==> config.mk <==
export PLATFORM = asap7
export DESIGN_NAME = bcd_to_binary
export DESIGN_NICKNAME = d
export VERILOG_FILES = /design/src/rtl/bcd_to_binary_pkg.sv /design/src/rtl/bcd_digit_adjust.sv /design/src/rtl/bcd_to_binary.sv
export SDC_FILE = /design/constraint.sdc
export NUM_CORES = 1
export LEC_CHECK = 0
export ABC_AREA = 1
export ABC_CLOCK_PERIOD_IN_PS = 220
export BUFFER_PORTS_ARGS = -buffer_cell BUFx2_ASAP7_75t_R
export CORE_ASPECT_RATIO = 1.4
export CORE_MARGIN = 2
export CORE_UTILIZATION = 58
export CORNER = BC
export CTS_CLUSTER_SIZE = 16
export DETAILED_ROUTE_END_ITERATION = 10
export PLACE_DENSITY_LB_ADDON = 0.08
export SLEW_MARGIN = 15
export SYNTH_ARGS = -nofsm -noshare
export SYNTH_HDL_FRONTEND = slang
export SYNTH_SLANG_ARGS = --single-unit
==> constraint.sdc <==
# times in ps, capacitances in fF
create_clock -name Clock -period 220 [get_ports Clock]
set_clock_uncertainty 5 [all_clocks]
set_input_delay 44 -clock Clock [delete_from_list [all_inputs] [get_ports Clock]]
set_output_delay 44 -clock Clock [all_outputs]
set_load 5 [all_outputs]
==> src/rtl/bcd_to_binary_pkg.sv <==
// Shared definitions for the BCD-to-binary converter.
//   state_e    : controller state encoding (idle, shifting, result pulse)
//   BCD_ADJ    : correction subtracted from a digit after each right shift
//   BCD_THRESH : digit value at or above which the correction applies
package bcd_to_binary_pkg;

  typedef enum logic [1:0] {
    StIdle  = 2'd0,
    StShift = 2'd1,
    StDone  = 2'd2
  } state_e;

  localparam logic [3:0] BCD_ADJ    = 4'd3;
  localparam logic [3:0] BCD_THRESH = 4'd8;

endpackage

==> src/rtl/bcd_digit_adjust.sv <==
// Per-digit correction step of the reverse double-dabble.
//   digit_i : 4-bit BCD digit after the right shift
//   digit_o : digit_i - 3 when digit_i >= 8, otherwise digit_i
module bcd_digit_adjust
  import bcd_to_binary_pkg::*;
(
  input  logic [3:0] digit_i,
  output logic [3:0] digit_o
);

  // A digit >= 8 after a right shift means a 1 moved down from the next
  // decade (worth 5 here instead of 8), so take 3 back off.
  always_comb begin
    digit_o = digit_i;
    if (digit_i >= BCD_THRESH) begin
      digit_o = digit_i - BCD_ADJ;
    end
  end

endmodule

==> src/rtl/bcd_to_binary.sv <==
// Sequential BCD-to-binary converter, one shift per clock.
//   Clock     : system clock, rising edge
//   Reset     : asynchronous active-high reset
//   start_i   : conversion request, sampled only while idle
//   bcd_in_i  : packed BCD, digit 0 in bits [3:0]
//   bin_out_o : converted value, held until the next completion
//   done_o    : one-cycle pulse when bin_out_o/err_o update
//   busy_o    : high whenever the converter is not idle
//   err_o     : last request contained a digit > 9
module bcd_to_binary
  import bcd_to_binary_pkg::*;
#(
  parameter  int unsigned DIGITS = 2,
  localparam int unsigned BIN_W  = $clog2(10 ** DIGITS)
) (
  input  logic                  Clock,
  input  logic                  Reset,
  input  logic                  start_i,
  input  logic [4*DIGITS-1:0]   bcd_in_i,
  output logic [BIN_W-1:0]      bin_out_o,
  output logic                  done_o,
  output logic                  busy_o,
  output logic                  err_o
);

  localparam int unsigned BcdW  = 4 * DIGITS;
  localparam int unsigned WorkW = BcdW + BIN_W;
  localparam int unsigned CntW  = $clog2(BIN_W + 1);
  localparam logic [CntW-1:0] LastCnt = CntW'(BIN_W - 1);

  state_e             state_q, state_d;
  logic [WorkW-1:0]   work_q, work_d;
  logic [CntW-1:0]    cnt_q, cnt_d;
  logic [BIN_W-1:0]   bin_q, bin_d;
  logic               err_q, err_d;
  logic               done_q, done_d;

  logic [WorkW-1:0]   work_sh;
  logic [BcdW-1:0]    shift_bcd;
  logic [BcdW-1:0]    adj_bcd;
  logic [BIN_W-1:0]   shift_acc;
  logic               bad_digit;

  // Work register is {bcd, acc}; shifting right moves the bcd LSB into acc MSB.
  assign work_sh   = {1'b0, work_q[WorkW-1:1]};
  assign shift_bcd = work_sh[WorkW-1 -: BcdW];
  assign shift_acc = work_sh[BIN_W-1:0];

  for (genvar g = 0; g < DIGITS; g++) begin : g_adj
    bcd_digit_adjust u_adj (
      .digit_i (shift_bcd[4*g +: 4]),
      .digit_o (adj_bcd[4*g +: 4])
    );
  end

  always_comb begin
    bad_digit = 1'b0;
    for (int i = 0; i < DIGITS; i++) begin
      if (bcd_in_i[4*i +: 4] > 4'd9) begin
        bad_digit = 1'b1;
      end
    end
  end

  always_comb begin
    state_d = state_q;
    work_d  = work_q;
    cnt_d   = cnt_q;
    bin_d   = bin_q;
    err_d   = err_q;
    done_d  = 1'b0;
    unique case (state_q)
      StIdle: begin
        if (start_i) begin
          if (bad_digit) begin
            // Invalid entry skips shifting and reports immediately.
            bin_d   = '0;
            err_d   = 1'b1;
            done_d  = 1'b1;
            state_d = StDone;
          end else begin
            work_d  = {bcd_in_i, {BIN_W{1'b0}}};
            cnt_d   = '0;
            state_d = StShift;
          end
        end
      end
      StShift: begin
        work_d = {adj_bcd, shift_acc};
        cnt_d  = cnt_q + 1'b1;
        if (cnt_q == LastCnt) begin
          bin_d   = shift_acc;
          err_d   = 1'b0;
          done_d  = 1'b1;
          state_d = StDone;
        end
      end
      StDone: begin
        state_d = StIdle;
      end
      default: begin
        state_d = StIdle;
      end
    endcase
  end

  always_ff @(posedge Clock or posedge Reset) begin
    if (Reset) begin
      state_q <= StIdle;
      work_q  <= '0;
      cnt_q   <= '0;
      bin_q   <= '0;
      err_q   <= 1'b0;
      done_q  <= 1'b0;
    end else begin
      state_q <= state_d;
      work_q  <= work_d;
      cnt_q   <= cnt_d;
      bin_q   <= bin_d;
      err_q   <= err_d;
      done_q  <= done_d;
    end
  end

  assign bin_out_o = bin_q;
  assign done_o    = done_q;
  assign err_o     = err_q;
  assign busy_o    = (state_q != StIdle);

endmodule

==> results of run 1 <==
cell families after synthesis:
family                 synth area share (%)
AO/OA/AOI/OAI                         24.76
XOR/XNOR                              2.085
buffers and inverters                 7.581
flip-flops                            45.99
other                                0.1895
AND/OR/NAND/NOR                       19.39
worst paths after layout:
check / startpoint / to / slack (ps) / cells past startpoint
worst max register to register: state_q[0]$_DFFE_PP0P_ / bin_out_o[2]$_DFFE_PP0P_ / 32 / 5
worst min-delay path: bcd_in_i[7] / work_q[14]$_DFFE_PP0P_ / 13 / 3
min in group asynchronous: Reset / bin_out_o[6]$_DFFE_PP0P_ / 18 / 3
max in group asynchronous: Reset / work_q[14]$_DFFE_PP0P_ / 173 / 3
worst min register to register: work_q[1]$_DFFE_PP0P_ / work_q[1]$_DFFE_PP0P_ / 33 / 1
worst max-delay path: state_q[1]$_DFFE_PP0P_ / busy_o / 20 / 2
flip-flops by register name, indices dropped and copies added (netlist names):
signal and flops:
state_q 2, cnt_q 3, work_q 14, bin_out_o 7, done_o 1, err_o 1
per-stage QoR:
stage | hold slack [ps] | cells | util, % | cell area [sq um]
2_1_floorplan | 31.36 | 184 | - | 24.26
3_3_place_gp | 33.03 | 258 | 71.44 | 27.28
3_5_place_dp | 32.84 | 258 | 71.44 | 27.28
4_1_cts | 13.53 | 262 | 72.47 | 27.67
5_1_grt | 11.22 | 262 | 72.47 | 27.67
6_report | 13.49 | 262 | 72.47 | 27.67
tightest hold or removal path, stage by stage:
cell	delay, ps
BUFx2	12
NAND2x1	9
OAI21x1	6
layout make-up:
type	instances	area, sq um	share of cell area [%]
inverters	27	1.298	4.689
clock buffers	4	0.3937	1.423
flip-flops and latches	28	10.61	38.36
well taps	54	1.575	5.690
repair buffers	25	1.895	6.849
multi-input cells	96	10.67	38.57
tie cells	28	1.225	4.426
where the power goes:
| group | internal [mW] | leakage, nW | total (mW) | switching, mW |
|---|---|---|---|---|
| registers | 0.249 | 3.01 | 0.322 | 0.0724 |
| clock network | 0.0393 | 0.283 | 0.0953 | 0.0560 |
| logic | 0.169 | 8.36 | 0.503 | 0.335 |
layer usage:
layer  vias to the layer above  GRT usage [%]  wire length [microns]
M4                          13          1.394                     31
M6                           0              0                      0
M2                         829          8.644                    123
M5                           0          1.704                     15
M1                         582              -                      -
M7                           -              0                      0
M3                          82          10.21                    212
placed cells by master, fill, tap and decap left out, types with 3 or more instances in the layout:
cell,n
OAI22x1,7
TIEHIx1,28
DFFASRHQNx1,28
NOR2x1,12
AND2x2,3
OAI21x1,29
NAND2x1,17
INVx1,23
AO21x1,3
AOI21x1,6
OR4x1,6
BUFx3,5
BUFx2,23
==> run metrics, run 1 <==
fillers 219; syn_area_per_cell 0.1470 sq um; Setup WS post-layout 19.93 ps; leakage 11.65 nW; vias in the first global route 1,458; Worst-Skew Late Latency 38 ps; Final Slew Violations 0; vias 1,506; Top FF cell, synth DFFASRHQNx1; status complete, no violations; Avg WL per Cell 1.458 microns; Worst Setup Start Kind register; largest net degree at the start of global routing 29; DIE WIDTH 9.331 microns; CP delay by family, top flip-flops; Yosys reg bits 28; fmax 4.998 GHz; row cnt 27; Die H 11.46 microns; WP buf/inv 1; gr usage total 4.563%; routed wire length 382 microns; Synth top cells by count OAI21x1 (29), DFFASRHQNx1 (28), INVx1 (23); layout cell share with drive strength beyond 1 21.63%; io pins 21; Max rail drop VDD 0.01439 V; Clock Sinks 28; number of diodes 0; Num CTS Buffers 3; Clock Pin Slew Worst Setup and Hold Paths 33 ps; worst-path fanout max 4; hold_buf cts 0; Final Hold Viols 0; setup_tns 0 ps; root buffer cell BUFx2; pre-CTS setup slack 40.77 ps; CP max stage cell DFFASRHQNx1; Worst Hold Class in -> reg; Clock Tree Buf Depth 2; first-pass GRT wire length 660 microns; largest area contributor in the netlist DFFASRHQNx1; H-tree depth 1; 1st-iter DRT viols 29; Least-Margin Pin Slew 76.74 ps; final critical-path share of the clock period 90.94%; setup violators final 0; Overflow after GRT 0; DP HPWL 320.6 microns; Synth-to-Final Area Change 19.90%; Setup CP Type reg -> out; slowest cell delay on critical path 63 ps; Cell Pwr Density 33,250 mW/mm^2; distinct cell type count after synthesis 25; register area share after synthesis 45.99%; relative slew slack 76.02%; initial core utilization 60.44%; Worst Setup End Kind output port; synth warn 1; Core Box Area 38.19 sq um; residual DRC count 0; cell chain of the critical path NAND2x2 -> BUFx2; Critical Path AT 151 ps; Final ANT Viol Nets 0; Setup Buffers After CTS 0; synthesized area 23.08 sq um; first-pass detailed-route iteration total 2; post-cts resize count 0; Die Area 107.0 sq um; IO buf count 20; top cell type's share of synthesized area 45.99%; Data required, critical path 171 ps; min Tclk post-route 200.1 ps; MaxCap Viol Count 0; largest cells by area after synthesis DFFASRHQNx1 (46%), OAI21x1 (15%), NAND2x1 (6.4%); Routability Congestion 0.4965; CTS tree built; Async SR Flop Fraction 100.0%; RSZ-0062 raised after global routing false; most frequent cell after synthesis OAI21x1; total power 0.9201 mW; synthesized instance count 157; Via-to-Cell Ratio 5.748; Nets 220
(Power assumes the default switching activity.)
==> inputs of run 2 (changes only) <==
- ABC_AREA: 1 -> default
- CORE_UTILIZATION: 58 -> 57
- RECOVER_POWER: default -> 50
==> run 2 against run 1 <==
Net effect:
- worst setup slack better by 5.0 ps
- final cell count down 16%
- power up 4.1%
- highest routed layer unchanged
==> run metrics, run 2 <==
status complete, no violations; Core Box Area 33.53 sq um (-12%); Synth top cells by count DFFASRHQNx1 (28), INVx1 (22), OAI22x1 (13); largest area contributor in the netlist DFFASRHQNx1; most frequent cells in the layout DFFASRHQNx1 (28), TIEHIx1 (28), BUFx2 (24), INVx1 (22), OAI22x1 (13); routed wire length 336 microns (-12%); number of diodes 0 (unchanged); initial core utilization 60.00% (-0.44 points); Clock Tree Buf Depth 2 (unchanged); Clock Pin Slew Worst Setup and Hold Paths 33 ps (about the same); 1st-iter DRT viols 32 (+10%); Worst Hold Class in -> reg; RSZ-0062 raised after global routing false; M4 Routed Length 29 microns (-6.5%); setup_tns 0 ps (unchanged); H-tree depth 1 (unchanged); adder and majority gate portion of the synthesized area 0% (unchanged); largest net degree at the start of global routing 29 (unchanged); hold path start bcd_in_i[7]; hold_buf cts 0 (unchanged); relative slew slack 72.22% (-3.8 points); Simple-Gate Fraction of Synth Area 11.38% (-8.0 points); Cell Pwr Density 39,540 mW/mm^2 (+19%); Via-to-Cell Ratio 5.710 (-0.66%); most frequent cell after synthesis DFFASRHQNx1; vias 1,262 (-16%); Die Area 99.49 sq um (-7.0%); Worst Setup Start Kind register; Async SR Flop Fraction 100.0% (unchanged); syn_area_per_cell 0.1663 sq um (+13%); largest family of logic cells by synthesized area compound AO/OA/AOI/OAI gates; Synth-to-Final Area Change 20.36%; Setup Buffers After CTS 0 (unchanged); gr usage total 4.230% (-0.33 points); Reg2Reg Capture Point work_q[10]$_DFFE_PP0P_; xor/xnor share of the synthesized area 1.594% (-0.49 points); Data required, critical path 171 ps (about the same); synthesized area 20.12 sq um (-13%); Avg WL per Cell 1.520 microns (+4.3%); Yosys reg bits 28 (unchanged); row cnt 25 (-7.4%); Nets 183 (-17%); Setup CP Type reg -> out; pre-CTS setup slack 36.75 ps (-4.021 ps); synth warn 1 (unchanged); DP HPWL 272.3 microns (-15%); Final Hold Viols 0 (unchanged); largest cells by area after synthesis DFFASRHQNx1 (53%), OAI22x1 (9.4%), INVx1 (4.8%); Final ANT Viol Nets 0 (unchanged); max FFs per register 14 (unchanged); Max rail drop VDD 0.01297 V (-9.9%); layout cell share with drive strength beyond 1 24.56% (+2.9 points); compound-gate portion of the synthesized area 26.09% (+1.3 points); Worst Setup End Kind output port; setup violators final 0 (unchanged); distinct cell type count after synthesis 32 (+28%); top cell type's share of synthesized area 52.75% (+6.8 points); final critical-path share of the clock period 88.65% (-2.3 points); vias in the first global route 1,236 (-15%); root buffer cell BUFx2; worst hold slack 12.40 ps (-1.095 ps); CTS tree built; MaxCap Viol Count 0 (unchanged); R2R Path Start state_q[1]$_DFFE_PP0P_; Die H 11.03 microns (-3.8%); leakage 9.261 nW (-21%); Num CTS Buffers 3 (unchanged); first-pass GRT wire length 558 microns (-15%); min Tclk post-route 195.0 ps (-5.029 ps); R2R depth 5 (unchanged); Worst-Skew Late Latency 38 ps (about the same); hold path cells 2 (-1); Top Layer Used M5; Routed M2 length 113 microns (-8.1%); post-cts resize count 0 (unchanged); Critical Path AT 146 ps (-5 ps); DIE WIDTH 9.021 microns (-3.3%); Setup WS post-layout 24.96 ps (+5.029 ps); synthesized instance count 121 (-23%); Least-Margin Pin Slew 88.88 ps (+12.14 ps); residual DRC count 0 (unchanged); Final Slew Violations 0 (unchanged); IO buf count 20 (unchanged); Hold Crit Endpoint work_q[14]$_DFFE_PP0P_; worst-path fanout max 9 (+5); most flop-heavy register work_q; Clock Sinks 28 (unchanged); Routability Congestion 0.5331 (+7.4%); first-pass detailed-route iteration total 4 (+2); Overflow after GRT 0 (unchanged); register area share after synthesis 52.75% (+6.8 points); Top FF cell, synth DFFASRHQNx1; R2R Setup Slk 33 ps (+2 ps); io pins 21 (unchanged); wire length on M3 186 microns (-12%); fmax 5.127 GHz (+2.6%)
-- run 2: cell count changes in the layout (fill, tap and decap cells not counted), moves of 3 or more --
cell,delta
AOI21x1,-4
OR3x1,+3
AO21x1,+4
OR2x2,+3
NAND2x1,-13
OAI21x1,-24
OAI22x1,+6
OR4x1,-5
NOR2x1,-9
-- run 2: power breakdown --
| group | internal (mW) | switching, mW | leakage, nW | total, mW |
|---|---|---|---|---|
| registers | 0.301 | 0.0973 | 3.03 | 0.398 |
| logic | 0.202 | 0.265 | 5.95 | 0.467 |
| clock network | 0.0393 | 0.0534 | 0.283 | 0.0927 |
-- run 2: cell type report --
cell class,instances,area [sq um]
flip-flops and latches,28,10.61
fillers,185,9.317
multi-input cells,64,7.684
repair buffers,25,1.881
well taps,50,1.458
tie cells,28,1.225
inverters,22,0.9623
clock buffers,4,0.3937
-- run 2: per-layer routing --
layer	vias up	global-route usage (%)
M7	-	0
M6	0	0
M5	0	0.9721
M4	11	1.797
M3	71	9.379
M2	687	8.199
M1	493	-
-- run 2: critical path, stage by stage (launching register included) --
cell and delay, ps:
DFFASRHQNx1 67, NAND2x1 18, BUFx2 22
-- run 2: how the worst max path moves through the flow --
stage                           startpoint                endpoint  slack (ps)  cells after the start
floorplan           state_q[1]$_DFFE_PP0P_  work_q[12]$_DFFE_PP0P_          49                      6
global placement    state_q[1]$_DFFE_PP0P_  work_q[10]$_DFFE_PP0P_          42                      5
detailed placement  state_q[1]$_DFFE_PP0P_  work_q[10]$_DFFE_PP0P_          37                      5
CTS                 state_q[1]$_DFFE_PP0P_                  busy_o          23                      2
global route        state_q[1]$_DFFE_PP0P_                  busy_o          20                      2
finish              state_q[1]$_DFFE_PP0P_                  busy_o          25                      2
-- run 2: cells by family after synthesis --
family,count (synthesis)
buffers and inverters,28
AND/OR/NAND/NOR,21
other,1
XOR/XNOR,2
flip-flops,28
AO/OA/AOI/OAI,41
-- run 2: through the flow --
stage / power [mW] / area (sq um) / utilization (%) / cells
global placement: 0.8677 / 24.01 / 71.61 / 217
floorplan: 0.8109 / 21.30 / - / 148
finish: 0.9575 / 24.22 / 72.22 / 221
detailed placement: 0.8751 / 24.01 / 71.61 / 217
global route: 0.9938 / 24.22 / 72.22 / 221
CTS: 0.9659 / 24.41 / 72.78 / 221
==> inputs of run 3 (changes only) <==
- CORE_MARGIN: 2 -> default
==> run 3 against run 2 <==
Net effect:
- worst setup slack better by 0.20 ps
- via count down 0.55%
- global-route usage up 2.5 points
- critical endpoint unchanged
- largest power group unchanged
==> run metrics, run 3 (same netlist as run 2, synthesis figures left out) <==
Die Area 63.39 sq um (-36%); Nets 183 (unchanged); Worst Setup Start Kind register; Setup WS post-layout 25.16 ps (+0.2034 ps); max FFs per register 14 (unchanged); first-pass GRT wire length 558 microns (unchanged); Cell Pwr Density 39,040 mW/mm^2 (-1.3%); Placed Instances 217 (unchanged); residual DRC count 0 (unchanged); Final ANT Viol Nets 0 (unchanged); Num CTS Buffers 3 (unchanged); Setup Buffers After CTS 0 (unchanged); largest net degree at the start of global routing 29 (unchanged); Final Hold Viols 0 (unchanged); relative slew slack 73.32% (+1.1 points); wire length on M3 169 microns (-9.1%); min Tclk post-route 194.8 ps (-0.2034 ps); Clock Sinks 28 (unchanged); Via-to-Cell Ratio 5.679 (-0.55%); DP HPWL 245 microns (-10%); root buffer cell BUFx2; initial core utilization 60.00% (unchanged); fmax 5.132 GHz (+0.10%); Routability Congestion 0.5297 (-0.64%); Max rail drop VDD 0.01230 V (-5.2%); Final Slew Violations 0 (unchanged); fin cells 221 (unchanged); worst hold slack 10.94 ps (-1.464 ps); first-pass detailed-route iteration total 3 (-1); IO buf count 20 (unchanged); Least-Margin Pin Slew 85.37 ps (-3.514 ps); H-tree depth 1 (unchanged); pre-CTS setup slack 35.92 ps (-0.8230 ps); RSZ-0062 raised after global routing false; gr usage total 6.710% (+2.5 points); total power 0.9414 mW (-1.7%); vias 1,255 (-0.55%); io pins 21 (unchanged); post-cts resize count 0 (unchanged); cell chain of the critical path NAND2x1 -> BUFx2; Critical Path AT 146 ps (about the same); routed wire length 308 microns (-8.3%); Post-Layout Inst Area 24.12 sq um (-0.42%); Clock Tree Buf Depth 2 (unchanged); most frequent cells in the layout DFFASRHQNx1 (28), TIEHIx1 (28), BUFx2 (24), INVx1 (22), OAI22x1 (13); vias in the first global route 1,273 (+3.0%); Top Layer Used M5; leakage 9.158 nW (-1.1%); Core Box Area 33.53 sq um (unchanged); worst-path fanout max 9 (unchanged); Die H 9.029 microns (-18%); setup_tns 0 ps (unchanged); number of diodes 0 (unchanged); Worst Hold Class in -> reg; Routed M2 length 102 microns (-9.7%); final critical-path share of the clock period 88.56% (-0.092 points); Setup CP Type reg -> out; 1st-iter DRT viols 34 (+6.3%); Worst-Skew Late Latency 38 ps (about the same); Overflow after GRT 0 (unchanged); Avg WL per Cell 1.394 microns (-8.3%); Data required, critical path 171 ps (about the same); Clock Pin Slew Worst Setup and Hold Paths 34 ps (about the same); slowest cell delay on critical path 67 ps (about the same); row cnt 25 (unchanged); M4 Routed Length 25 microns (-14%); hold_buf cts 0 (unchanged); status complete, no violations; CP max stage cell DFFASRHQNx1; DIE WIDTH 7.021 microns (-22%); Worst Setup End Kind output port; layout cell share with drive strength beyond 1 24.56% (unchanged); MaxCap Viol Count 0 (unchanged); setup violators final 0 (unchanged); Synth-to-Final Area Change 19.86%; most flop-heavy register work_q; Post-DP Area 24.01 sq um (unchanged); CTS tree built; Layout Utilization 71.91% (-0.30 points)
==> run 3: changes by cell type in the layout (fill, tap and decap cells not counted), sizes merged <==
cell | before | now
INV | 22 | 23
BUF | 29 | 28
==> run 3: critical path, delay by kind of cell (launching register included) <==
kind	cells	cell delay [ps]
buf+inv	1	22
flops	1	67
simple gates	1	18
==> run 3: area by class of cell <==
cell class                      count  area [sq um]
Tie cell                           28         1.225
Timing Repair Buffer               25         1.881
Inverter                           22        0.9623
Fill cell                         182         9.419
Clock buffer                        3        0.2187
Multi-Input combinational cell     64         7.684
Sequential cell                    28         10.61
Tap cell                           50         1.458
Clock inverter                      1       0.07290
==> run 3: routing by layer <==
metal  global-route usage, %  up-vias
M1                         -      493
M2                     13.50      692
M3                     14.86       60
M4                     1.836       10
M5                     2.373        0
M6                         0        0
M7                         0        -
==> run 3: path summary, 6_finish.rpt <==
check | depth (start not counted) | from | slack [ps] | endpoint
max | 2 | state_q[1]$_DFFE_PP0P_ | 25 | busy_o
min | 2 | bcd_in_i[7] | 11 | work_q[14]$_DFFE_PP0P_
max reg2reg | 5 | state_q[1]$_DFFE_PP0P_ | 35 | work_q[10]$_DFFE_PP0P_
min reg2reg | 1 | bin_out_o[5]$_DFFE_PP0P_ | 33 | bin_out_o[5]$_DFFE_PP0P_
max in group asynchronous | 3 | Reset | 164 | work_q[11]$_DFFE_PP0P_
min in group asynchronous | 3 | Reset | 25 | bin_out_o[2]$_DFFE_PP0P_
==> run 3: where the power goes <==
part	internal, mW	switching (mW)	leakage, nW
Sequential	0.301	0.0974	3.03
Combinational	0.202	0.263	5.95
Clock	0.0215	0.0566	0.179
Total	0.524	0.417	9.16
